The PDK used here is ASAP7 with modified .lib files: the timing, capacitance and power values were changed, while the .lef, .gds and wire RC files are unchanged. All results below are for the modified .lib, and differ from what the original PDK gives.

`src/rtl/if_prefetch_stage.sv`:
```
// Instruction fetch stage: issues word requests to instruction memory, buffers
// in-order responses in a prefetch FIFO and presents them to ID with valid/ready.
module if_prefetch_stage #(
    parameter int unsigned WORD_WIDTH      = 32,
    parameter int unsigned FIFO_DEPTH      = 4,
    parameter int unsigned MAX_OUTSTANDING = 2
) (
    input  logic                  clk,
    input  logic                  rst_n,
    output logic                  instr_req_o,
    output logic [WORD_WIDTH-1:0] instr_addr_o,
    input  logic                  instr_gnt_i,
    input  logic                  instr_rvalid_i,
    input  logic [WORD_WIDTH-1:0] instr_rdata_i,
    input  logic                  fetch_en_i,
    input  logic [WORD_WIDTH-1:0] pc_start_address_i,
    input  logic                  branch_i,
    input  logic [WORD_WIDTH-1:0] branch_addr_i,
    input  logic                  ready_i,
    output logic                  valid_o,
    output logic [WORD_WIDTH-1:0] instruction_o,
    output logic [WORD_WIDTH-1:0] program_count_o,
    output logic                  empty_o
);

    localparam int unsigned PW = $clog2(FIFO_DEPTH);
    localparam int unsigned CW = $clog2(FIFO_DEPTH + 1);
    localparam int unsigned OW = $clog2(MAX_OUTSTANDING + 1);
    localparam int unsigned QW = (MAX_OUTSTANDING > 1) ? $clog2(MAX_OUTSTANDING) : 1;

    typedef struct packed {
        logic [WORD_WIDTH-1:0] addr;
        logic [WORD_WIDTH-1:0] instr;
    } fifo_entry_t;

    typedef enum logic [0:0] {
        S_IDLE = 1'b0,
        S_RUN  = 1'b1
    } state_t;

    state_t                r_state;
    state_t                w_state_next;
    logic [WORD_WIDTH-1:0] r_fetch_addr;
    logic [WORD_WIDTH-1:0] r_aq [MAX_OUTSTANDING];
    logic [QW-1:0]         r_aq_wr;
    logic [QW-1:0]         r_aq_rd;
    fifo_entry_t           r_fifo [FIFO_DEPTH];
    logic [PW-1:0]         r_wr_ptr;
    logic [PW-1:0]         r_rd_ptr;
    logic [CW-1:0]         r_count;
    logic [OW-1:0]         r_outstanding;
    logic [OW-1:0]         r_discard;

    logic                  w_credit;
    logic                  w_req_raw;
    logic                  w_gnt;
    logic                  w_rvalid;
    logic                  w_push;
    logic                  w_pop;
    logic [OW-1:0]         w_out_next;
    logic [CW-1:0]         w_count_next;
    fifo_entry_t           w_head;

    function automatic logic [QW-1:0] aq_inc(input logic [QW-1:0] p);
        if (32'(p) == 32'(MAX_OUTSTANDING - 1)) begin
            return '0;
        end
        return p + QW'(1);
    endfunction

    // Outstanding requests include those whose responses will be discarded.
    assign w_credit = ((32'(r_count) + 32'(r_outstanding)) < 32'(FIFO_DEPTH)) &&
                      (32'(r_outstanding) < 32'(MAX_OUTSTANDING));

    // A grant coinciding with a branch is still tracked so its response is dropped.
    assign w_gnt    = instr_gnt_i && w_req_raw;
    assign w_rvalid = instr_rvalid_i && (r_outstanding != '0);
    assign w_push   = w_rvalid && !branch_i && (r_discard == '0);
    assign w_pop    = valid_o && ready_i && !branch_i;

    always_ff @(posedge clk) begin
        if (!rst_n) begin
            r_state <= S_IDLE;
        end else begin
            r_state <= w_state_next;
        end
    end

    always_comb begin
        w_state_next = r_state;
        w_req_raw    = 1'b0;
        instr_req_o  = 1'b0;
        case (r_state)
            S_IDLE: begin
                if (fetch_en_i) begin
                    w_state_next = S_RUN;
                end
            end
            S_RUN: begin
                w_req_raw   = w_credit;
                instr_req_o = w_credit && !branch_i;
            end
            default: w_state_next = S_IDLE;
        endcase
        if (!fetch_en_i) begin
            w_state_next = S_IDLE;
        end
    end

    always_comb begin
        w_out_next = r_outstanding;
        if (w_gnt && !w_rvalid) begin
            w_out_next = r_outstanding + OW'(1);
        end else if (!w_gnt && w_rvalid) begin
            w_out_next = r_outstanding - OW'(1);
        end
        w_count_next = r_count;
        if (w_push && !w_pop) begin
            w_count_next = r_count + CW'(1);
        end else if (!w_push && w_pop) begin
            w_count_next = r_count - CW'(1);
        end
    end

    // Request-side bookkeeping: fetch address, in-flight counters, address queue pointers.
    always_ff @(posedge clk) begin
        if (!rst_n) begin
            r_fetch_addr  <= pc_start_address_i;
            r_outstanding <= '0;
            r_discard     <= '0;
            r_aq_wr       <= '0;
            r_aq_rd       <= '0;
        end else begin
            r_outstanding <= w_out_next;
            if (w_gnt) begin
                r_aq_wr <= aq_inc(r_aq_wr);
            end
            if (w_rvalid) begin
                r_aq_rd <= aq_inc(r_aq_rd);
            end
            if (branch_i) begin
                r_fetch_addr <= branch_addr_i;
                r_discard    <= w_out_next;
            end else begin
                if (w_gnt) begin
                    r_fetch_addr <= r_fetch_addr + WORD_WIDTH'(4);
                end
                if (w_rvalid && (r_discard != '0)) begin
                    r_discard <= r_discard - OW'(1);
                end
            end
        end
    end

    // Prefetch FIFO control; a branch empties it in one cycle.
    always_ff @(posedge clk) begin
        if (!rst_n) begin
            r_wr_ptr <= '0;
            r_rd_ptr <= '0;
            r_count  <= '0;
        end else if (branch_i) begin
            r_wr_ptr <= '0;
            r_rd_ptr <= '0;
            r_count  <= '0;
        end else begin
            r_count <= w_count_next;
            if (w_push) begin
                r_wr_ptr <= r_wr_ptr + PW'(1);
            end
            if (w_pop) begin
                r_rd_ptr <= r_rd_ptr + PW'(1);
            end
        end
    end

    always_ff @(posedge clk) begin
        if (w_gnt) begin
            r_aq[r_aq_wr] <= r_fetch_addr;
        end
        if (w_push) begin
            r_fifo[r_wr_ptr] <= '{addr: r_aq[r_aq_rd], instr: instr_rdata_i};
        end
    end

    always_ff @(posedge clk) begin
        if (rst_n) begin
            a_no_push_full: assert (!(w_push && (r_count == CW'(FIFO_DEPTH))));
        end
    end

    assign w_head          = r_fifo[r_rd_ptr];
    assign valid_o         = (r_count != '0);
    assign instruction_o   = valid_o ? w_head.instr : '0;
    assign program_count_o = valid_o ? w_head.addr  : '0;
    assign instr_addr_o    = r_fetch_addr;
    assign empty_o         = (r_count == '0) && (r_outstanding == '0);

endmodule

```
`config.mk`:
```
export PLATFORM = asap7
export DESIGN_NAME = if_prefetch_stage
export DESIGN_NICKNAME = d
export VERILOG_FILES = /design/src/rtl/if_prefetch_stage.sv
export SDC_FILE = /design/constraint.sdc
export NUM_CORES = 1
export LEC_CHECK = 0
export ABC_CLOCK_PERIOD_IN_PS = 740
export BUFFER_PORTS_ARGS = -buffer_cell BUFx2_ASAP7_75t_R
export CAP_MARGIN = 10
export CORE_ASPECT_RATIO = 0.8
export CORE_UTILIZATION = 25
export CORNER = TC
export CTS_BUF_LIST = BUFx2_ASAP7_75t_R
export DETAILED_ROUTE_END_ITERATION = 7
export SYNTH_ARGS = -nofsm -noshare
export SYNTH_HDL_FRONTEND = slang
export SYNTH_SLANG_ARGS = --single-unit
export TC_NLDM_LIB_FILES = /design/modified/asap7sc7p5t_AO_RVT_TT_nldm_211120.lib /design/modified/asap7sc7p5t_INVBUF_RVT_TT_nldm_220122.lib /design/modified/asap7sc7p5t_OA_RVT_TT_nldm_211120.lib /design/modified/asap7sc7p5t_SIMPLE_RVT_TT_nldm_211120.lib /design/modified/asap7sc7p5t_SEQ_RVT_TT_nldm_220123.lib
```
`constraint.sdc`:
```
# times in ps, capacitances in fF
create_clock -name clk -period 740 [get_ports clk]
set_clock_uncertainty 20 [all_clocks]
set_input_delay 37 -clock clk [delete_from_list [all_inputs] [get_ports clk]]
set_output_delay 37 -clock clk [all_outputs]
set_load 0.5 [all_outputs]
```
`asap7_excerpts/config.mk`:
```
# Excerpt of asap7/config.mk
# A value set with ?= is a default, which the design's own settings replace.
export DONT_USE_CELLS          = *x1p*_ASAP7* *xp*_ASAP7*
export DONT_USE_CELLS          += SDF* ICG*
export IO_PLACER_H             ?= M4
export IO_PLACER_V             ?= M5
export PLACE_DENSITY ?= 0.60
export MIN_ROUTING_LAYER       ?= M2
export MIN_CLK_ROUTING_LAYER   ?= M4
export MAX_ROUTING_LAYER       ?= M7
```
`asap7_excerpts/tech.lef`:
```
# Excerpt of asap7/lef/asap7_tech_1x_201209.lef
LAYER M2
  TYPE ROUTING ;
  DIRECTION HORIZONTAL ;
  WIDTH 0.018 ;
  PITCH 0.045 0.036 ;
END M2
LAYER M3
  TYPE ROUTING ;
  DIRECTION VERTICAL ;
  PITCH 0.036 ;
  WIDTH 0.018 ;
END M3
LAYER M4
  TYPE ROUTING ;
  DIRECTION HORIZONTAL ;
  PITCH 0.048 ;
  WIDTH 0.024 ;
END M4
LAYER M5
  TYPE ROUTING ;
  DIRECTION VERTICAL ;
  PITCH 0.048 ;
  WIDTH 0.024 ;
END M5
LAYER M6
  TYPE ROUTING ;
  DIRECTION HORIZONTAL ;
  PITCH 0.064 ;
  WIDTH 0.032 ;
END M6
LAYER M7
  TYPE ROUTING ;
  DIRECTION VERTICAL ;
  PITCH 0.064 ;
  WIDTH 0.032 ;
  TYPE ROUTING ;
  DIRECTION VERTICAL ;
END M7
# Excerpt of asap7/lef/asap7sc7p5t_28_R_1x_220121a.lef
SITE asap7sc7p5t
  CLASS CORE ;
  SIZE 0.054 BY 0.270 ;
END asap7sc7p5t
```
`asap7_excerpts/setRC.tcl`:
```
# Excerpt of asap7/setRC.tcl
# Resistance in kohm and capacitance in fF, per um of wire. Final timing uses extracted values instead.
set_layer_rc -layer M2 -resistance 4.62311E-02 -capacitance 1.84542E-01
set_layer_rc -layer M3 -resistance 3.63251E-02 -capacitance 1.53955E-01
set_layer_rc -layer M4 -resistance 2.03083E-02 -capacitance 1.89434E-01
set_layer_rc -layer M5 -resistance 1.93005E-02 -capacitance 1.71593E-01
set_layer_rc -layer M6 -resistance 1.18619E-02 -capacitance 1.76146E-01
set_layer_rc -layer M7 -resistance 1.25311E-02 -capacitance 1.47030E-01
set_wire_rc -signal -resistance 3.23151E-02 -capacitance 1.73323E-01
set_wire_rc -clock -resistance 5.13971E-02 -capacitance 1.44549E-01
```
`asap7_excerpts/modified/cells.lib`:
```
/* modified .lib: these are not the original PDK's values */
/* Excerpt of the modified library that the flow read. It holds, for a selection of cell families,
   the type with the most instances after synthesis (run 1). It also covers part of the worst setup
   path after layout (run 1). Some of that path's arcs have their delay table, with only the index
   points near the path's slews and loads. The other tables are samples, cut to their first index
   points. Units and nominal conditions, the same in each file, are given once. Everything else is
   left out. */
/* /design/modified/asap7sc7p5t_AO_RVT_TT_nldm_211120.lib (modified) */
library (asap7sc7p5t_AO_RVT_TT_nldm_211120) {
  delay_model : table_lookup;
  capacitive_load_unit (1,ff);
  leakage_power_unit : "1pW";
  time_unit : "1ps";
  voltage_unit : "1V";
  nom_voltage : 0.7;
  lu_table_template (delay_template_7x7_x1) {
    variable_1 : input_net_transition;
    variable_2 : total_output_net_capacitance;
  }
  power_lut_template (power_template_7x7_x1) {
    variable_1 : input_transition_time;
    variable_2 : total_output_net_capacitance;
  }
  cell (AO21x1_ASAP7_75t_R) {
    area : 0.08748;
    leakage_power () {
      value : 184.426;
    }
    pin (Y) {
      direction : output;
      function : "(A1 * A2) + (B)";
      timing () {
        related_pin : "A1";
        timing_sense : positive_unate;
        timing_type : combinational;
        cell_rise (delay_template_7x7_x1) {
          index_1 ("5, 10");
          index_2 ("0.72, 1.44");
          values ( \
            "16.4919, 19.7289", \
            "17.5878, 20.8231" \
          );
        }
      }
      internal_power () {
        related_pin : "B";
        when : "(!A1 * !A2)";
        rise_power (power_template_7x7_x1) {
          index_1 ("5, 10");
          index_2 ("0.72, 1.44");
          values ( \
            "0.0970291, 0.100921", \
            "0.0930355, 0.0967075" \
          );
        }
      }
    }
    pin (A1) {
      direction : input;
      capacitance : 0.528224;
      rise_capacitance : 0.528224;
      fall_capacitance : 0.520105;
    }
    pin (A2) {
      direction : input;
      capacitance : 0.541519;
      rise_capacitance : 0.541519;
      fall_capacitance : 0.541129;
    }
    pin (B) {
      direction : input;
      capacitance : 0.5422;
      rise_capacitance : 0.536284;
      fall_capacitance : 0.5422;
    }
  }
}
/* /design/modified/asap7sc7p5t_INVBUF_RVT_TT_nldm_220122.lib (modified) */
library (asap7sc7p5t_INVBUF_RVT_TT_nldm_211120) {
  lu_table_template (delay_template_7x7_x1) {
    variable_1 : input_net_transition;
    variable_2 : total_output_net_capacitance;
  }
  cell (BUFx2_ASAP7_75t_R) {
    area : 0.0729;
    leakage_power () {
      value : 99.591;
    }
    pin (Y) {
      direction : output;
      function : "A";
      timing () {
        related_pin : "A";
        timing_sense : positive_unate;
        timing_type : combinational;
        cell_fall (delay_template_7x7_x1) {
          index_1 ("5, 10, 20");
          index_2 ("1.44, 2.88, 5.76");
          values ( \
            "12.5589, 14.632, 18.2107", \
            "13.7049, 15.7928, 19.3719", \
            "16.2073, 18.237, 21.7705" \
          );
        }
      }
    }
    pin (A) {
      direction : input;
      capacitance : 0.518251;
      rise_capacitance : 0.518251;
      fall_capacitance : 0.518203;
    }
  }
  cell (BUFx6f_ASAP7_75t_R) {
    area : 0.1458;
    pin (Y) {
      direction : output;
      function : "A";
      timing () {
        related_pin : "A";
        timing_sense : positive_unate;
        timing_type : combinational;
        cell_fall (delay_template_7x7_x1) {
          index_1 ("20, 40, 80, 160");
          index_2 ("46.08, 92.16");
          values ( \
            "31.7953, 48.979", \
            "36.0741, 53.3442", \
            "42.1491, 59.3566", \
            "50.5208, 67.7391" \
          );
        }
      }
    }
    pin (A) {
      direction : input;
      capacitance : 1.16678;
      rise_capacitance : 1.16564;
      fall_capacitance : 1.16678;
    }
  }
  cell (INVx1_ASAP7_75t_R) {
    area : 0.04374;
    leakage_power () {
      value : 51.6704;
    }
    pin (Y) {
      direction : output;
      function : "!A";
      timing () {
        related_pin : "A";
        timing_sense : negative_unate;
        timing_type : combinational;
        cell_rise (delay_template_7x7_x1) {
          index_1 ("5, 10, 20");
          index_2 ("0.72, 1.44, 2.88");
          values ( \
            "3.79893, 5.41269, 8.56653", \
            "4.78465, 6.38875, 9.5221", \
            "6.37626, 8.39773, 11.6405" \
          );
        }
      }
    }
    pin (A) {
      direction : input;
      capacitance : 0.51454;
      rise_capacitance : 0.51454;
      fall_capacitance : 0.514307;
    }
  }
}
/* /design/modified/asap7sc7p5t_OA_RVT_TT_nldm_211120.lib (modified) */
library (asap7sc7p5t_OA_RVT_TT_nldm_211120) {
  lu_table_template (delay_template_7x7_x1) {
    variable_1 : input_net_transition;
    variable_2 : total_output_net_capacitance;
  }
  cell (OA211x2_ASAP7_75t_R) {
    area : 0.11664;
    pin (Y) {
      direction : output;
      function : "(A1 * B * C) + (A2 * B * C)";
      timing () {
        related_pin : "A2";
        timing_sense : positive_unate;
        timing_type : combinational;
        cell_fall (delay_template_7x7_x1) {
          index_1 ("160, 320");
          index_2 ("1.44, 2.88");
          values ( \
            "58.2309, 62.0058", \
            "76.8353, 80.8885" \
          );
        }
      }
    }
    pin (A1) {
      direction : input;
      capacitance : 0.502735;
      rise_capacitance : 0.497617;
      fall_capacitance : 0.502735;
    }
    pin (A2) {
      direction : input;
      capacitance : 0.532415;
      rise_capacitance : 0.532151;
      fall_capacitance : 0.532415;
    }
    pin (B) {
      direction : input;
      capacitance : 0.405626;
      rise_capacitance : 0.405626;
      fall_capacitance : 0.399175;
    }
    pin (C) {
      direction : input;
      capacitance : 0.416588;
      rise_capacitance : 0.416588;
      fall_capacitance : 0.407732;
    }
  }
  cell (OA21x2_ASAP7_75t_R) {
    area : 0.10206;
    leakage_power () {
      value : 158.262;
    }
    pin (Y) {
      direction : output;
      function : "(A1 * B) + (A2 * B)";
    }
    pin (A1) {
      direction : input;
      capacitance : 0.571325;
      rise_capacitance : 0.563559;
      fall_capacitance : 0.571325;
    }
    pin (A2) {
      direction : input;
      capacitance : 0.602438;
      rise_capacitance : 0.601442;
      fall_capacitance : 0.602438;
    }
    pin (B) {
      direction : input;
      capacitance : 0.589834;
      rise_capacitance : 0.589834;
      fall_capacitance : 0.582064;
    }
  }
}
/* /design/modified/asap7sc7p5t_SIMPLE_RVT_TT_nldm_211120.lib (modified) */
library (asap7sc7p5t_SIMPLE_RVT_TT_nldm_211120) {
  lu_table_template (delay_template_7x7_x1) {
    variable_1 : input_net_transition;
    variable_2 : total_output_net_capacitance;
  }
  power_lut_template (power_template_7x7_x1) {
    variable_1 : input_transition_time;
    variable_2 : total_output_net_capacitance;
  }
  cell (AND2x2_ASAP7_75t_R) {
    area : 0.08748;
    leakage_power () {
      value : 163.267;
    }
    pin (Y) {
      direction : output;
      function : "(A * B)";
      timing () {
        related_pin : "A";
        timing_sense : positive_unate;
        timing_type : combinational;
        cell_rise (delay_template_7x7_x1) {
          index_1 ("5, 10, 20");
          index_2 ("1.44, 2.88, 5.76");
          values ( \
            "18.8367, 22.3102, 28.3451", \
            "20.0109, 23.4739, 29.532", \
            "22.2488, 25.7058, 31.7484" \
          );
        }
      }
    }
    pin (A) {
      direction : input;
      capacitance : 0.372161;
      rise_capacitance : 0.372161;
      fall_capacitance : 0.361979;
    }
    pin (B) {
      direction : input;
      capacitance : 0.405268;
      rise_capacitance : 0.405039;
      fall_capacitance : 0.405268;
    }
  }
  cell (FAx1_ASAP7_75t_R) {
    area : 0.20412;
    leakage_power () {
      value : 282.211;
    }
    pin (CON) {
      direction : output;
      function : "(!A * !B) + (!A * !CI) + (!B * !CI)";
      timing () {
        related_pin : "A";
        timing_sense : negative_unate;
        timing_type : combinational;
        cell_rise (delay_template_7x7_x1) {
          index_1 ("5, 10, 20");
          index_2 ("0.72, 1.44, 2.88");
          values ( \
            "13.2119, 17.0876, 24.7965", \
            "14.3124, 18.2251, 25.9246", \
            "16.2816, 20.1894, 27.9196" \
          );
        }
      }
    }
    pin (SN) {
      direction : output;
      function : "(A * B * !CI) + (A * !B * CI) + (!A * B * CI) + (!A * !B * !CI)";
    }
    pin (A) {
      direction : input;
      capacitance : 1.58946;
      rise_capacitance : 1.58626;
      fall_capacitance : 1.58946;
    }
    pin (B) {
      direction : input;
      capacitance : 1.73714;
      rise_capacitance : 1.7364;
      fall_capacitance : 1.73714;
    }
    pin (CI) {
      direction : input;
      capacitance : 1.30018;
      rise_capacitance : 1.2983;
      fall_capacitance : 1.30018;
    }
  }
  cell (NAND2x1_ASAP7_75t_R) {
    area : 0.08748;
    leakage_power () {
      value : 72.076;
    }
    pin (Y) {
      direction : output;
      function : "(!A) + (!B)";
      timing () {
        related_pin : "A";
        timing_sense : negative_unate;
        timing_type : combinational;
        cell_rise (delay_template_7x7_x1) {
          index_1 ("5, 10");
          index_2 ("0.72, 1.44, 2.88");
          values ( \
            "8.50922, 10.9399, 15.6807", \
            "9.91585, 12.4263, 17.1513" \
          );
        }
      }
    }
    pin (A) {
      direction : input;
      capacitance : 0.841656;
      rise_capacitance : 0.841656;
      fall_capacitance : 0.810875;
    }
    pin (B) {
      direction : input;
      capacitance : 0.841781;
      rise_capacitance : 0.840517;
      fall_capacitance : 0.841781;
    }
  }
  cell (NOR2x1_ASAP7_75t_R) {
    area : 0.08748;
    leakage_power () {
      value : 129.659;
    }
    pin (Y) {
      direction : output;
      function : "(!A * !B)";
      timing () {
        related_pin : "A";
        timing_sense : negative_unate;
        timing_type : combinational;
        cell_rise (delay_template_7x7_x1) {
          index_1 ("5, 10, 20");
          index_2 ("0.72, 1.44");
          values ( \
            "5.69764, 7.42002", \
            "6.6207, 8.35668", \
            "8.08626, 10.018" \
          );
        }
      }
      internal_power () {
        related_pin : "B";
        rise_power (power_template_7x7_x1) {
          index_1 ("5, 10");
          index_2 ("0.72, 1.44");
          values ( \
            "0.307909, 0.313944", \
            "0.298148, 0.307433" \
          );
        }
      }
    }
    pin (A) {
      direction : input;
      capacitance : 1.07146;
      rise_capacitance : 1.03121;
      fall_capacitance : 1.07146;
    }
    pin (B) {
      direction : input;
      capacitance : 1.08838;
      rise_capacitance : 1.08838;
      fall_capacitance : 1.08574;
    }
  }
  cell (OR3x1_ASAP7_75t_R) {
    area : 0.08748;
    leakage_power () {
      value : 86.9321;
    }
    pin (Y) {
      direction : output;
      function : "(A) + (B) + (C)";
      timing () {
        related_pin : "A";
        timing_sense : positive_unate;
        timing_type : combinational;
        cell_rise (delay_template_7x7_x1) {
          index_1 ("5, 10, 20");
          index_2 ("0.72, 1.44");
          values ( \
            "10.7768, 13.2556", \
            "12.1341, 14.6083", \
            "14.4629, 16.943" \
          );
        }
      }
    }
    pin (A) {
      direction : input;
      capacitance : 0.585594;
      rise_capacitance : 0.585594;
      fall_capacitance : 0.583518;
    }
    pin (B) {
      direction : input;
      capacitance : 0.547531;
      rise_capacitance : 0.536326;
      fall_capacitance : 0.547531;
    }
    pin (C) {
      direction : input;
      capacitance : 0.547815;
      rise_capacitance : 0.535563;
      fall_capacitance : 0.547815;
    }
  }
  cell (XNOR2x2_ASAP7_75t_R) {
    area : 0.16038;
    leakage_power () {
      value : 203.422;
    }
    pin (Y) {
      direction : output;
      function : "(A * B) + (!A * !B)";
      timing () {
        related_pin : "A";
        timing_sense : positive_unate;
        timing_type : combinational;
        when : "B";
        cell_rise (delay_template_7x7_x1) {
          index_1 ("5, 10");
          index_2 ("1.44, 2.88");
          values ( \
            "15.6409, 18.2805", \
            "16.4655, 19.1048" \
          );
        }
      }
    }
    pin (A) {
      direction : input;
      capacitance : 0.894843;
      rise_capacitance : 0.890922;
      fall_capacitance : 0.894843;
    }
    pin (B) {
      direction : input;
      capacitance : 0.86512;
      rise_capacitance : 0.86512;
      fall_capacitance : 0.768908;
    }
  }
}
/* /design/modified/asap7sc7p5t_SEQ_RVT_TT_nldm_220123.lib (modified) */
library (asap7sc7p5t_SEQ_RVT_TT_nldm_220123) {
  lu_table_template (delay_template_7x7) {
    variable_1 : input_net_transition;
    variable_2 : total_output_net_capacitance;
  }
  power_lut_template (passive_power_template_7x1) {
    variable_1 : input_transition_time;
  }
  cell (DFFHQNx1_ASAP7_75t_R) {
    area : 0.2916;
    leakage_power () {
      value : 183.79;
    }
    pin (QN) {
      direction : output;
      function : "IQN";
    }
    pin (CLK) {
      direction : input;
      capacitance : 0.536452;
      rise_capacitance : 0.536148;
      fall_capacitance : 0.536452;
      internal_power () {
        when : "(!D * !QN)";
        fall_power (passive_power_template_7x1) {
          index_1 ("5, 10, 20");
          values ( \
            "0.757465, 0.752935, 0.745148" \
          );
        }
      }
    }
    pin (D) {
      direction : input;
      capacitance : 0.631469;
      rise_capacitance : 0.631469;
      fall_capacitance : 0.627948;
    }
    ff (IQN,IQNN) {
      clocked_on : "CLK";
      next_state : "!D";
    }
  }
  cell (DFFHQNx3_ASAP7_75t_R) {
    area : 0.32076;
    pin (QN) {
      direction : output;
      function : "IQN";
      timing () {
        related_pin : "CLK";
        timing_sense : non_unate;
        timing_type : rising_edge;
        cell_fall (delay_template_7x7) {
          index_1 ("5, 10, 20");
          index_2 ("23.04, 46.08");
          values ( \
            "58.3006, 73.9719", \
            "59.2375, 74.9185", \
            "61.033, 76.7146" \
          );
        }
      }
    }
    pin (CLK) {
      direction : input;
      capacitance : 0.537046;
      rise_capacitance : 0.537046;
      fall_capacitance : 0.536741;
    }
    pin (D) {
      direction : input;
      capacitance : 0.631308;
      rise_capacitance : 0.631308;
      fall_capacitance : 0.628251;
    }
    ff (IQN,IQNN) {
      clocked_on : "CLK";
      next_state : "!D";
    }
  }
}
```
(results with the modified .lib)
# Word-level counts from Yosys, hierarchy flattened

Memory sizes are Yosys's and may differ from the RTL's. A register that Yosys moved wholly into a read port is not among the register bits.
Cells that the tools add are included.

Register bits: 46
Bits in writable memories: 320
Input port bits: 103
Output and inout port bits: 99
Word-level logic and storage cells: 86
Memories kept: 2

Memory list:

| name   | words | width | rd ports | clocked after memory_dff | write ports | RTL line | text |
|---|---|---|---|---|---|---|---|
| r_fifo | 4     | 64    | 1        | 1                        | 1           | 47       | `fifo_entry_t r_fifo [FIFO_DEPTH];` |
| r_aq   | 2     | 32    | 1        | 1                        | 1           | 44       | `logic [WORD_WIDTH-1:0] r_aq [MAX_OUTSTANDING];` |

$add $sub $neg: 11
Magnitude comparators: 2
Equal/unequal tests: 1
Muxes and demuxes: 32
Bitwise gates (word level): 1
Reduce and logical (&&, ||, !) cells: 28

Operators by type and width:

| operator                                                   | number |
|---|---|
| 2-to-1 mux 32 bit                                          | 5 |
| adder 32 x 3 -> 32 bit, second input constant              | 1 |
| 2-to-1 mux 1 bit                                           | 19 |
| logical AND 1 bit                                          | 14 |
| 2-to-1 mux 2 bit                                           | 6 |
| nonzero test 2 bit                                         | 4 |
| adder 2 x 1 -> 2 bit, second input constant                | 3 |
| 2-to-1 mux 3 bit                                           | 2 |
| zero test 1 bit                                            | 5 |
| adder 3 x 2 -> 4 bit                                       | 1 |
| zero test 2 bit                                            | 2 |
| less-than comparator 4 x 3 -> 1 bit, second input constant | 1 |
| subtractor 2 x 1 -> 2 bit, second input constant           | 2 |
| adder 3 x 1 -> 3 bit, second input constant                | 1 |
| zero test 3 bit                                            | 1 |
| inequality test 3 x 1 -> 1 bit, second input constant      | 1 |
| nonzero test 3 bit                                         | 1 |
| subtractor 3 x 1 -> 3 bit, second input constant           | 1 |
| adder 1 bit, second input constant                         | 2 |
| less-than comparator 2 bit, second input constant          | 1 |
| OR reduction 2 bit                                         | 1 |
| NOT 1 bit                                                  | 1 |

# Logic depth before layout (Yosys ltp)

Gate-level depths: netlist (run 1).

Word-level depth: 10
Gate-level depth with buffers: 10

# Least setup slack after synthesis (run 1)

Ideal clock, no wire load.

Path kind: input to register
Start: input port branch_i
End: register r_count[2]
Library setup time: 2.8 ps
Arrival time: 229.0 ps
Path slack: 488.2 ps
Stages: 9
Path buffers: 2
Cells stage by stage: BUFx2 > INVx1 > AND5x1 > BUFx3 > AND2x2 > FAx1 > AND3x1 > OA211x2 > OR2x2

Longest elaborated chain between the ends: 6
Elaborated cells on any way between the ends: 11
Classes of those cells: 1 x mux; 10 x reduce/logical

RTL lines:

| element                             | RTL line | text |
|---|---|---|
| start, declared                     | 17       | `input logic branch_i,` |
| zero test 1 bit                     | 78, 79   |  |
| logical AND 1 bit (2 in series)     | 78       | `assign w_push = w_rvalid && !branch_i && (r_discard == '0);` |
| zero test 1 bit                     | 120      | `end else if (!w_push && w_pop) begin` |
| logical AND 1 bit                   | 120      |  |
| nonzero test 2 bit (no source line) | n/a      |  |
| end signal, assigned                | 166      | `r_count <= w_count_next;` |
| end, declared                       | 50       | `logic [CW-1:0] r_count;` |

Parallel ways exist; a longest one is shown, timed or not.
A chain may end at the register's enable or synchronous reset.

# Cells and area after synthesis (run 1), for the excerpt's cell types

Cells by type:

| cell type        | number | total area (µm²) |
|---|---|---|
| DFFHQNx1         | 369    | 107.600 |
| AO21x1           | 276    | 24.144 |
| NOR2x1           | 266    | 23.270 |
| NAND2x1          | 208    | 18.196 |
| INVx1            | 203    | 8.879 |
| OA21x2           | 184    | 18.779 |
| OA211x2          | 140    | 16.330 |
| BUFx2            | 122    | 8.894 |
| OR3x1            | 47     | 4.112 |
| AND2x2           | 15     | 1.312 |
| XNOR2x2          | 7      | 1.123 |
| BUFx6f           | 2      | 0.292 |
| FAx1             | 1      | 0.204 |
| other types (21) | 148    | 17.583 |
| all cells        | 1988   | 250.718 |

# Slew, load and delay along the final worst setup path (run 1)

Extracted parasitics: loads include the wires, and delays are computed at the effective capacitance, not at the whole load.

Path kind: register to output
Clock arrival at the launching flip-flop: 72.6 ps

Arc by arc:

| cell type | arc       | transitions  | wire delay to the input (ps) | input slew (ps) | fanout | output load (fF) | cell delay (ps) |
|---|---|---|---|---|---|---|---|
| DFFHQNx3  | CLK -> QN | rise -> fall | 0.0                          | 17.1            | 45     | 38.51            | 66.1 |
| BUFx6f    | A -> Y    | fall -> fall | 9.9                          | 74.8            | 112    | 91.61            | 31.8 |
| OA211x2   | A2 -> Y   | fall -> fall | 86.1                         | 270.0           | 1      | 0.59             | 68.7 |
| OA21x2    | A1 -> Y   | fall -> fall | 0.0                          | 16.5            | 1      | 1.02             | 21.9 |
| BUFx2     | A -> Y    | fall -> fall | 0.1                          | 11.4            | 1      | 0.77             | 13.1 |

Arrival time: 370.3 ps
Data required time: 683.0 ps
Path slack: 312.7 ps

(results with the modified .lib)
==> impl_metrics.py, run 1 <==
metrics = {
    "placed_design": {
        "final_gp_congestion": 0.528,
        "placed_cells": 2314,
        "io_buffer_count": 201,
        "detailedPlace.worstSlack_ps": 353,
        "hpwl_mm": 3.63,
    },
    "drt": {
        "postRouteAntennaNets": 0,
        "firstDrtPassIters": 4,
        "drc": 0,
        "detail_route.wl_per_cell_um": 2.13,
        "detail_route.wirelength_mm": 5.92,
        "vias": 18600,
        "wirelength_m2_mm": 2.59,
        "routed-wl-m4_um": 485,
        "m3WireLength_mm": 2.57,
        "iter_0_drt_violations": 360,
        "route.detailed.vias_per_inst": 6.69,
    },
    "synthesis": {
        "yosys.cell_types.count": 34,
        "seq_area_frac_synth_pct": 42.9,
        "synth-main-ff-cell": "DFFHQNx1",
        "syn_area_per_cell_sq_um": 0.126,
        "synth_fp_nets": 2092,
        "ys_warn_count": 1,
        "yosys_register_bits": 369,
        "number_of_cells_produced_by_synthesis": 1988,
        "mappedNetlistArea_sq_um": 251,
        "postSynth.asyncResetShare_pct": 0,
    },
    "pwr": {
        "power_frac_clock_pct": 19.4,
        "cell_internal_pwr_w": 0.00156,
        "p_sw_share_pct": 23.7,
        "vdd_ir_drop_max_v": 0.00164,
        "cellLeakagePower_nw": 253,
        "switching_power_w": 0.000487,
        "p_seq_share_pct": 53.2,
        "comb_power_share_pct": 27.4,
        "cellPowerDensity_nw_per_um2": 6900,
    },
    "sta": {
        "worst_slew_margin_rel_pct": 12.7,
        "grt_setup_unrepaired": "no",
        "setup_total_negative_slack_ps": 0,
        "worst_slew_pin_slew_ps": 279,
        "setup_ws_ps": 313,
        "hold_viol": 0,
        "number_of_pins_with_negative_max_slew_slack_in_the_final_report": 0,
        "maxClockFrequency_mhz": 2340,
        "setup_viol": 0,
        "fin_crit_sh_pct": 57.7,
        "period_minus_slack_ps": 427,
    },
    "setup_path": {
        "crit_path_max_incr_delay_ps": 69,
        "cp_slowest_cell": "OA211x2",
        "r2r_slack_ps": 347,
        "required_ps": 683,
        "timing.rr.end": "r_fifo[2][29]",
        "worstReg2RegStart": "r_outstanding[0]",
        "worstSetupEndpoint": "instruction_o[29]",
        "worstPathCellList": "BUFx6f, OA211x2, OA21x2, BUFx2",
        "startpoint_type": "flip-flop",
        "cp.depth": 4,
        "timing.reg2reg.worst_path_depth": 6,
        "maximum_fanout_encountered_on_the_critical_timing_path": 112,
        "cp-end-kind": "primary output",
        "timing.critical_path.max_delay_family": "compound AO/OA/AOI/OAI gates",
        "worstSetupPathType": "reg2out",
        "path_buf_inv": 2,
        "critical_path_arrival_ps": 370,
    },
    "final_layout": {
        "diodes": 0,
        "layout.nets": 2584,
        "ratio_of_cells_with_drive_above_1_in_the_final_layout_pct": 41.6,
        "finish.cell_count_without_fillers": 2781,
        "layout.filler_cells": 4688,
        "syn_to_final_growth_pct": 18.5,
    },
    "clock_network": {
        "worstSkewPairLatency_ps": 74,
        "htree_num_levels": 3,
        "post-cts-setup-buffers": 0,
        "clk_root_buffer_cell": "BUFx2",
        "cts_tree": "built",
        "numCtsBuffers": 77,
        "post_cts_resized": 0,
        "max-clock-path-buffers": 3,
        "clock_pin_slew_reported_for_the_worst_setup_and_hold_paths_after_clock_tree_synthesis_ps": 17,
        "clock_sink_count": 369,
    },
    "global_routing": {
        "global_route.usage.total_pct": 6.21,
        "grt_max_degree": 129,
        "grt_pass1_vias": 17100,
        "grt_pass1_wl_mm": 9.02,
        "grt.overflow.total": 0,
    },
    "die": {
        "total_core_area_sq_um": 993,
        "start_util_pct": 25.2,
        "die_height_um": 30.3,
        "die_x_um": 37.4,
        "floorplan.die_area_sq_um": 1130,
        "num_rows": 104,
        "pin_count": 202,
    },
    "outcome": {
        "status": "finished clean",
    },
    "flow_run": {
        "drv_cap": 0,
    },
    "min_path": {
        "worst_hold_path_type": "in2reg",
    },
}
[power by group through the flow]
stage | clock (W) | sequential (W) | combinational, W
after floorplan | 0 | 0.00111 | 0.000464
after detailed placement | 0 | 0.00112 | 0.000521
final | 0.000397 | 0.00109 | 0.000563
after global routing | 0.000428 | 0.00109 | 0.000589
after global placement | 0 | 0.00112 | 0.000519
after CTS | 0.000405 | 0.00109 | 0.000565
[cell usage after synthesis (8+ instances only)]
master,n,area [sq um]
INVx1,203,8.88
OAI21x1,12,1.40
NAND2x1,208,18.2
AOI21x1,10,1.17
AND2x2,15,1.31
DFFHQNx1,369,108
AND3x1,11,0.962
AOI22x1,26,3.79
OA21x2,184,18.8
OR3x1,47,4.11
BUFx3,21,1.84
OA211x2,140,16.3
OR4x1,20,2.04
AO21x1,276,24.1
OR2x2,8,0.700
NOR2x1,266,23.3
BUFx2,122,8.89
[metrics by stage]
stage                     area, sq um  hold WS (ps)  power [W]  utilization, %
after global routing              297         0.509    0.00211            29.9
after global placement            263          14.6    0.00163            26.5
final                             297          10.2    0.00205            29.9
after detailed placement          263          14.9    0.00164            26.5
after CTS                         297        0.0464    0.00206            29.9
after floorplan                   251          13.3    0.00157               -
[cell usage in the layout (no fill, tap or decap), types with 6 or more instances in the layout]
master    synthesis  routed
BUFx2           122     648
DFFHQNx1        369     368
AO21x1          276     276
NOR2x1          266     266
NAND2x1         208     208
INVx1           203     203
OA21x2          184     184
OA211x2         140     140
OR3x1            47      47
AOI22x1          26      26
OR4x1            20      20
AND2x2           15      15
OAI21x1          12      12
AND3x1           11      11
AOI21x1          10      10
INVx2             0       9
OR2x2             8       8
INVx3             0       8
BUFx3            21       8
XNOR2x2           7       7
AO22x1            6       6
BUFx6f            2       6
[repair_timing]
item	in CTS	in global routing
setup endpoints to repair	0	0
endpoints found under the hold margin	170	7
hold buffers	341	7
[registers in the layout, indices dropped and copies added (netlist names), named ones only]
register       flops
r_fifo           256
r_aq              64
instr_addr_o      32
r_count            3
r_discard          2
r_outstanding      2
r_rd_ptr           2
r_wr_ptr           2
r_aq_rd            1
r_aq_wr            1
r_state            1
[worst reg2reg max path: stages (launching register included)]
cell and delay, ps:
DFFHQNx1 39, NAND2x1 19, AND5x1 68, AND3x1 101, BUFx6f 41, AO21x1 81
BUFx2 12
[layout make-up]
cell class	count	area, sq um	area share (%)
timing repair buffer	565	42.0	14.1
clock buffer	99	7.22	2.43
sequential	369	108	36.2
tap	261	7.61	2.56
multi-input combinational	1264	122	41.2
inverter	203	8.88	2.99
clock inverter	20	1.41	0.476
[how the worst min path moves through the flow]
stage,cells past startpoint,endpoint,slack (ps),from
6_report,5,instr_addr_o[27],10,pc_start_address_i[27]
5_1_grt,6,instr_addr_o[28],0.5,branch_addr_i[28]
4_1_cts,5,r_discard[1],0.05,branch_i
3_5_place_dp,1,instr_addr_o[29],15,instr_addr_o[29]
3_3_place_gp,1,instr_addr_o[29],15,instr_addr_o[29]
2_1_floorplan,1,instr_addr_o[10],13,instr_addr_o[10]
[logic make-up after synthesis]
| logic type | synth area share [%] |
|---|---|
| DFF | 42.9 |
| xor gates and xnor gates | 0.640 |
| and+or+nand+nor | 20.8 |
| adders and majority gates | 0.0814 |
| AOI/OAI and AO/OA | 27.3 |
| buffers and inverters | 8.26 |
[per-layer routing]
metal | share of wire, % | vias to the layer above | GRT usage [%]
M5 | 4.6 | 0 | 1.96
M2 | 44 | 9921 | 15.1
M7 | 0 | - | 0
M1 | - | 7615 | -
M3 | 43 | 822 | 11.4
M6 | 0 | 0 | 0
M4 | 8.2 | 249 | 2.00
Note: power is estimated with default switching activity, not from simulation.
==> run 2, diff against run 1 <==
ABC_CLOCK_PERIOD_IN_PS = 440   (was 740)
clock period = 440 ps   (was 740 ps; I/O delays follow)
(results with the modified .lib)
==> run 2 against run 1 <==
Compared with the run above: critical path depth up 4; core utilization up 0.85 points; design area up 2.8%; sequential power up 69%; die area unchanged; worst setup slack worse by 200 ps; critical path type is now reg2reg; critical endpoint is now instr_addr_o[30].
==> impl_metrics.py, run 2 (synthesized netlist as in run 1, its figures left out) <==
metrics = {
    "min_path": {
        "hold_depth": 7,
        "worst_hold_path_type": "in2reg",
    },
    "pwr": {
        "cell_internal_pwr_w": 0.00266,
        "vdd_ir_drop_max_v": 0.00287,
        "cellPowerDensity_nw_per_um2": 11400,
        "p_sw_share_pct": 23.4,
        "comb_power_share_pct": 27.9,
        "switching_power_w": 0.000812,
        "fin_total_pwr_w": 0.00347,
        "cellLeakagePower_nw": 261,
        "p_seq_share_pct": 52.9,
        "power_frac_clock_pct": 19.2,
    },
    "sta": {
        "setup_viol": 0,
        "hold_viol": 0,
        "worst_slew_margin_rel_pct": 36.0,
        "worst_slew_pin_slew_ps": 205,
        "maxClockFrequency_mhz": 3010,
        "number_of_pins_with_negative_max_slew_slack_in_the_final_report": 0,
        "period_minus_slack_ps": 332,
        "setup_total_negative_slack_ps": 0,
        "fin_crit_sh_pct": 75.4,
        "grt_setup_unrepaired": "no",
    },
    "drt": {
        "m3WireLength_mm": 2.69,
        "drc": 0,
        "detail_route.wirelength_mm": 6.01,
        "wirelength_m2_mm": 2.66,
        "routed-wl-m4_um": 413,
        "route.detailed.vias_per_inst": 6.68,
        "iter_0_drt_violations": 348,
        "vias": 19300,
        "detail_route.wl_per_cell_um": 2.08,
        "postRouteAntennaNets": 0,
        "firstDrtPassIters": 4,
    },
    "final_layout": {
        "layout.nets": 2689,
        "diodes": 0,
        "fin_util_pct": 30.8,
        "largest_register_ff_count": 256,
        "mostFrequentLayoutCell": "BUFx2",
        "finish.cell_count_without_fillers": 2886,
        "max_flop_register": "r_fifo",
        "syn_to_final_growth_pct": 21.9,
        "ratio_of_cells_with_drive_above_1_in_the_final_layout_pct": 43.8,
        "commonest_cells_after_routing_fill_and_taps_aside": "BUFx2, DFFHQNx1, AO21x1, NOR2x1, NAND2x1",
    },
    "global_routing": {
        "m2_routing_resource_usage_after_global_routing_pct": 15.5,
        "grt.overflow.total": 0,
        "grt_max_degree": 85,
        "top_usage_layer": "M2",
        "use_m4_pct": 1.58,
        "grt_pass1_vias": 17700,
        "use_m3_pct": 11.6,
        "grt_pass1_wl_mm": 9.11,
        "global_route.usage.total_pct": 6.23,
    },
    "clock_network": {
        "post_cts_resized": 0,
        "clock_pin_slew_reported_for_the_worst_setup_and_hold_paths_after_clock_tree_synthesis_ps": 17,
        "max-clock-path-buffers": 3,
        "htree_num_levels": 3,
        "clock_sink_count": 369,
        "clk_root_buffer_cell": "BUFx2",
        "cts_hold_repair.buffers": 428,
        "cts_tree": "built",
        "worstSkewPairLatency_ps": 71,
        "numCtsBuffers": 77,
        "post-cts-setup-buffers": 0,
    },
    "placed_design": {
        "io_buffer_count": 201,
        "placed_cells": 2327,
        "hpwl_mm": 3.73,
        "final_gp_congestion": 0.535,
    },
    "flow_run": {
        "drv_cap": 0,
    },
    "die": {
        "start_util_pct": 25.2,
        "die_x_um": 37.4,
        "num_rows": 104,
        "total_core_area_sq_um": 993,
        "pin_count": 202,
        "floorplan.die_area_sq_um": 1130,
        "die_height_um": 30.3,
    },
    "setup_path": {
        "startpoint_type": "flip-flop",
        "required_ps": 485,
        "critical_path_arrival_ps": 377,
        "worstSetupPathType": "reg2reg",
        "cp-end-kind": "flip-flop",
        "timing.reg2reg.worst_path_depth": 8,
        "maximum_fanout_encountered_on_the_critical_timing_path": 43,
    },
    "outcome": {
        "status": "finished clean",
    },
}
## run 2: changes by cell type in the layout (fill, tap and decap cells not counted)
cell,delta
INVx1,+3
BUFx2,+101
INVx6,-1
BUFx3,+7
BUFx10,+1
INVx2,-4
BUFx24,+1
INVx5,-1
BUFx6f,+4
INVx3,-6
## run 2: cell type report
type                       instances  area, sq um
clock inverter                    11        0.656
timing repair buffer             670         50.5
fill                            4572          688
tap                              261         7.61
multi-input combinational       1264          122
inverter                         203         8.88
sequential                       369          108
clock buffer                     108         7.87
## run 2: metrics by stage
stage	hold slack (ps)	setup slack (ps)	instance area, sq um
after global routing	0.0499	92.9	306
after CTS	0.127	112	305
after detailed placement	16.0	140	265
after global placement	15.0	142	265
after floorplan	11.8	195	251
final	9.30	108	306
## run 2: layer usage
layer	vias up	part of all wire, %
M2	10300	44
M1	7825	-
M6	0	0.033
M5	2	4.0
M3	901	45
M7	-	0
M4	251	6.9
## run 2: power by group through the flow
stage / Combinational, W / Sequential (W) / Clock (W)
3_5_place_dp: 0.000872 / 0.00188 / 0
6_report: 0.000969 / 0.00184 / 0.000668
5_1_grt: 0.00101 / 0.00185 / 0.000721
2_1_floorplan: 0.000780 / 0.00186 / 0
3_3_place_gp: 0.000870 / 0.00188 / 0
4_1_cts: 0.000969 / 0.00184 / 0.000681
## run 2: worst max-delay path: stages (launching register included)
cell and delay, ps:
DFFHQNx1 42, NOR3x1 13, OR4x1 46, BUFx6f 24
AND2x2 65, AO222x2 58, BUFx2 14, OR3x1 22
BUFx2 12
## run 2: worst paths after layout
path                           end               from  slack [ps]
hold / removal    instr_addr_o[28]  branch_addr_i[28]           9
hold reg to reg        r_aq[1][20]        r_aq[1][20]          21
setup reg to reg  instr_addr_o[30]         r_count[1]         108
setup / recovery  instr_addr_o[30]         r_count[1]         108
==> run 3, diff against run 2 <==
ABC_CLOCK_PERIOD_IN_PS = 290   (was 440)
clock period = 290 ps   (was 440 ps; I/O delays follow)
(results with the modified .lib)
==> run 3 against run 2 <==
Compared with the run above: the flow now finishes with violations (negative setup slack); critical path depth decreased by 4; sequential cell count unchanged; global-route usage increased by 0.25 points; count of clock-buffer cells in the layout decreased by 1; non-clock buffer count increased by 120; hold slack got worse by 0.81 ps; first-iteration DRC count increased by 8.9%; wire length increased by 3.9%; worst setup slack got worse by 120 ps.
==> impl_metrics.py, run 3 (synthesized netlist as in run 1, its figures left out) <==
metrics = {
    "drt": {
        "drc": 0,
        "route.detailed.vias_per_inst": 6.63,
        "routed-wl-m4_um": 535,
        "iter_0_drt_violations": 379,
        "wirelength_m2_mm": 2.61,
        "vias": 20000,
        "postRouteAntennaNets": 0,
        "detail_route.wirelength_mm": 6.25,
        "firstDrtPassIters": 4,
        "detail_route.wl_per_cell_um": 2.07,
        "m3WireLength_mm": 2.84,
    },
    "placed_design": {
        "final_gp_congestion": 0.543,
        "placed_cells": 2363,
        "detailedPlace.worstSlack_ps": 35.7,
        "hpwl_mm": 3.90,
        "io_buffer_count": 201,
    },
    "clock_network": {
        "htree_num_levels": 3,
        "worstSkewPairLatency_ps": 74,
        "clock_sink_count": 369,
        "cts_tree": "built",
        "numCtsBuffers": 77,
        "clock_pin_slew_reported_for_the_worst_setup_and_hold_paths_after_clock_tree_synthesis_ps": 18,
        "max-clock-path-buffers": 3,
        "clk_root_buffer_cell": "BUFx2",
    },
    "global_routing": {
        "grt_pass1_wl_mm": 9.46,
        "grt_max_degree": 75,
        "global_route.usage.total_pct": 6.48,
        "grt.overflow.total": 0,
        "grt_pass1_vias": 18400,
    },
    "sta": {
        "maxClockFrequency_mhz": 3340,
        "period_minus_slack_ps": 299,
        "setup_ws_ps": -9.01,
        "number_of_pins_with_negative_max_slew_slack_in_the_final_report": 0,
        "setup_total_negative_slack_ps": -73.1,
        "grt_setup_unrepaired": "yes",
        "worst_slew_margin_rel_pct": 53.6,
        "worst_slew_pin_slew_ps": 148,
        "hold_viol": 0,
        "fin_crit_sh_pct": 103,
        "setup_viol": 12,
        "timing.hold.ws_ps": 8.49,
    },
    "min_path": {
        "worst_hold_path_type": "in2reg",
        "holdPathEnd": "instr_addr_o[28]",
        "worst_hold_startpoint": "branch_addr_i[28]",
        "hold_depth": 8,
    },
    "setup_path": {
        "timing.rr.end": "instr_addr_o[31]",
        "worstSetupPathType": "reg2out",
        "required_ps": 256,
        "cp-end-kind": "primary output",
        "cp_slowest_cell": "OA211x2",
        "startpoint_type": "flip-flop",
        "crit_path_max_incr_delay_ps": 48,
        "timing.reg2reg.worst_path_depth": 8,
        "critical_path_arrival_ps": 265,
        "maximum_fanout_encountered_on_the_critical_timing_path": 74,
        "worstPathCellList": "BUFx24, OA211x2, OA21x2, BUFx2",
        "timing.critical_path.max_delay_family": "compound AO/OA/AOI/OAI gates",
        "path_buf_inv": 2,
        "worstReg2RegStart": "instr_addr_o[3]",
        "r2r_slack_ps": 7,
    },
    "final_layout": {
        "max_flop_register": "r_fifo",
        "largest_register_ff_count": 256,
        "mostFrequentLayoutCell": "BUFx2",
        "commonest_cells_after_routing_fill_and_taps_aside": "BUFx2, DFFHQNx1, AO21x1, NOR2x1",
        "diodes": 0,
        "syn_to_final_growth_pct": 26.4,
        "finish.cell_count_without_fillers": 3013,
        "layout.nets": 2809,
        "multi_input_comb_area_sq_um": 123,
        "layout.filler_cells": 4588,
        "ratio_of_cells_with_drive_above_1_in_the_final_layout_pct": 46.5,
        "final-seq-area_sq_um": 108,
    },
    "die": {
        "num_rows": 104,
        "start_util_pct": 25.2,
        "total_core_area_sq_um": 993,
        "die_x_um": 37.4,
        "floorplan.die_area_sq_um": 1130,
        "pin_count": 202,
        "die_height_um": 30.3,
    },
    "pwr": {
        "vdd_ir_drop_max_v": 0.00415,
        "cellLeakagePower_nw": 274,
        "cellPowerDensity_nw_per_um2": 16800,
        "fin_total_pwr_w": 0.00532,
    },
    "outcome": {
        "status": "complete, but fails checks",
        "failing_checks": "negative setup slack",
    },
    "flow_run": {
        "drv_cap": 0,
    },
}
[run 3: cell types whose count changed in the layout (fill, tap and decap cells not counted), sizes merged]
cell / previous run / this run
BUF: 778 / 897
INV: 214 / 222
[run 3: worst reg2reg max path, delay by kind of cell (launching register included)]
kind                   cells  stage delay, ps
AND/OR/NAND/NOR            3             126
AO/OA/AOI/OAI              1              39
flip-flops                 1              37
buffers and inverters      3              37
XOR/XNOR                   1              18
[run 3: power breakdown]
group          switching, W  leakage [nW]  total, W  internal (W)
Sequential         0.000186          65.2   0.00278       0.00259
Combinational      0.000457           203   0.00150       0.00104
Clock              0.000618          6.44   0.00104      0.000421
Total               0.00126           274   0.00532       0.00406
[run 3: how the worst max path moves through the flow]
stage                startpoint             endpoint  slack (ps)  cells past startpoint
2_1_floorplan   instr_addr_o[3]     instr_addr_o[28]          45                      7
3_3_place_gp   r_outstanding[0]        r_fifo[2][23]          37                      7
3_5_place_dp   r_outstanding[0]        r_fifo[2][21]          36                      7
4_1_cts               flip-flop  program_count_o[11]         0.7                      4
5_1_grt               flip-flop    instruction_o[23]        -0.9                      6
6_report              flip-flop   program_count_o[5]          -9                      4
[run 3: layout make-up]
cell class	instances	share of cell area [%]
sequential	369	34.0
tap	261	2.40
timing repair buffer	790	19.3
multi-input combinational	1264	38.7
inverter	203	2.81
clock buffer	107	2.46
clock inverter	19	0.373
[run 3: per-layer routing]
metal  global-route usage [%]  vias up  share of wire, %
M6                          0        0                 0
M5                       1.97        0               4.2
M7                          0        -                 0
M4                       2.17      263               8.6
M3                       12.2      931                45
M1                          -     8071                 -
M2                       15.4    10700                42
[run 3: through the flow]
step           cell area (sq um)  utilization (%)
3_5_place_dp                 269             27.1
3_3_place_gp                 269             27.1
6_report                     317             31.9
5_1_grt                      317             31.9
2_1_floorplan                251                -
4_1_cts                      314             31.6
[run 3: timing repair]
action                     4_1_cts  5_1_grt
cloned                           0        1
gates resized for setup          1       19
setup buffers                    1        6
pin swaps                        1       22
setup endpoints to repair       38       64
hold buffers                   494       22
hold endpoints to repair       184       20
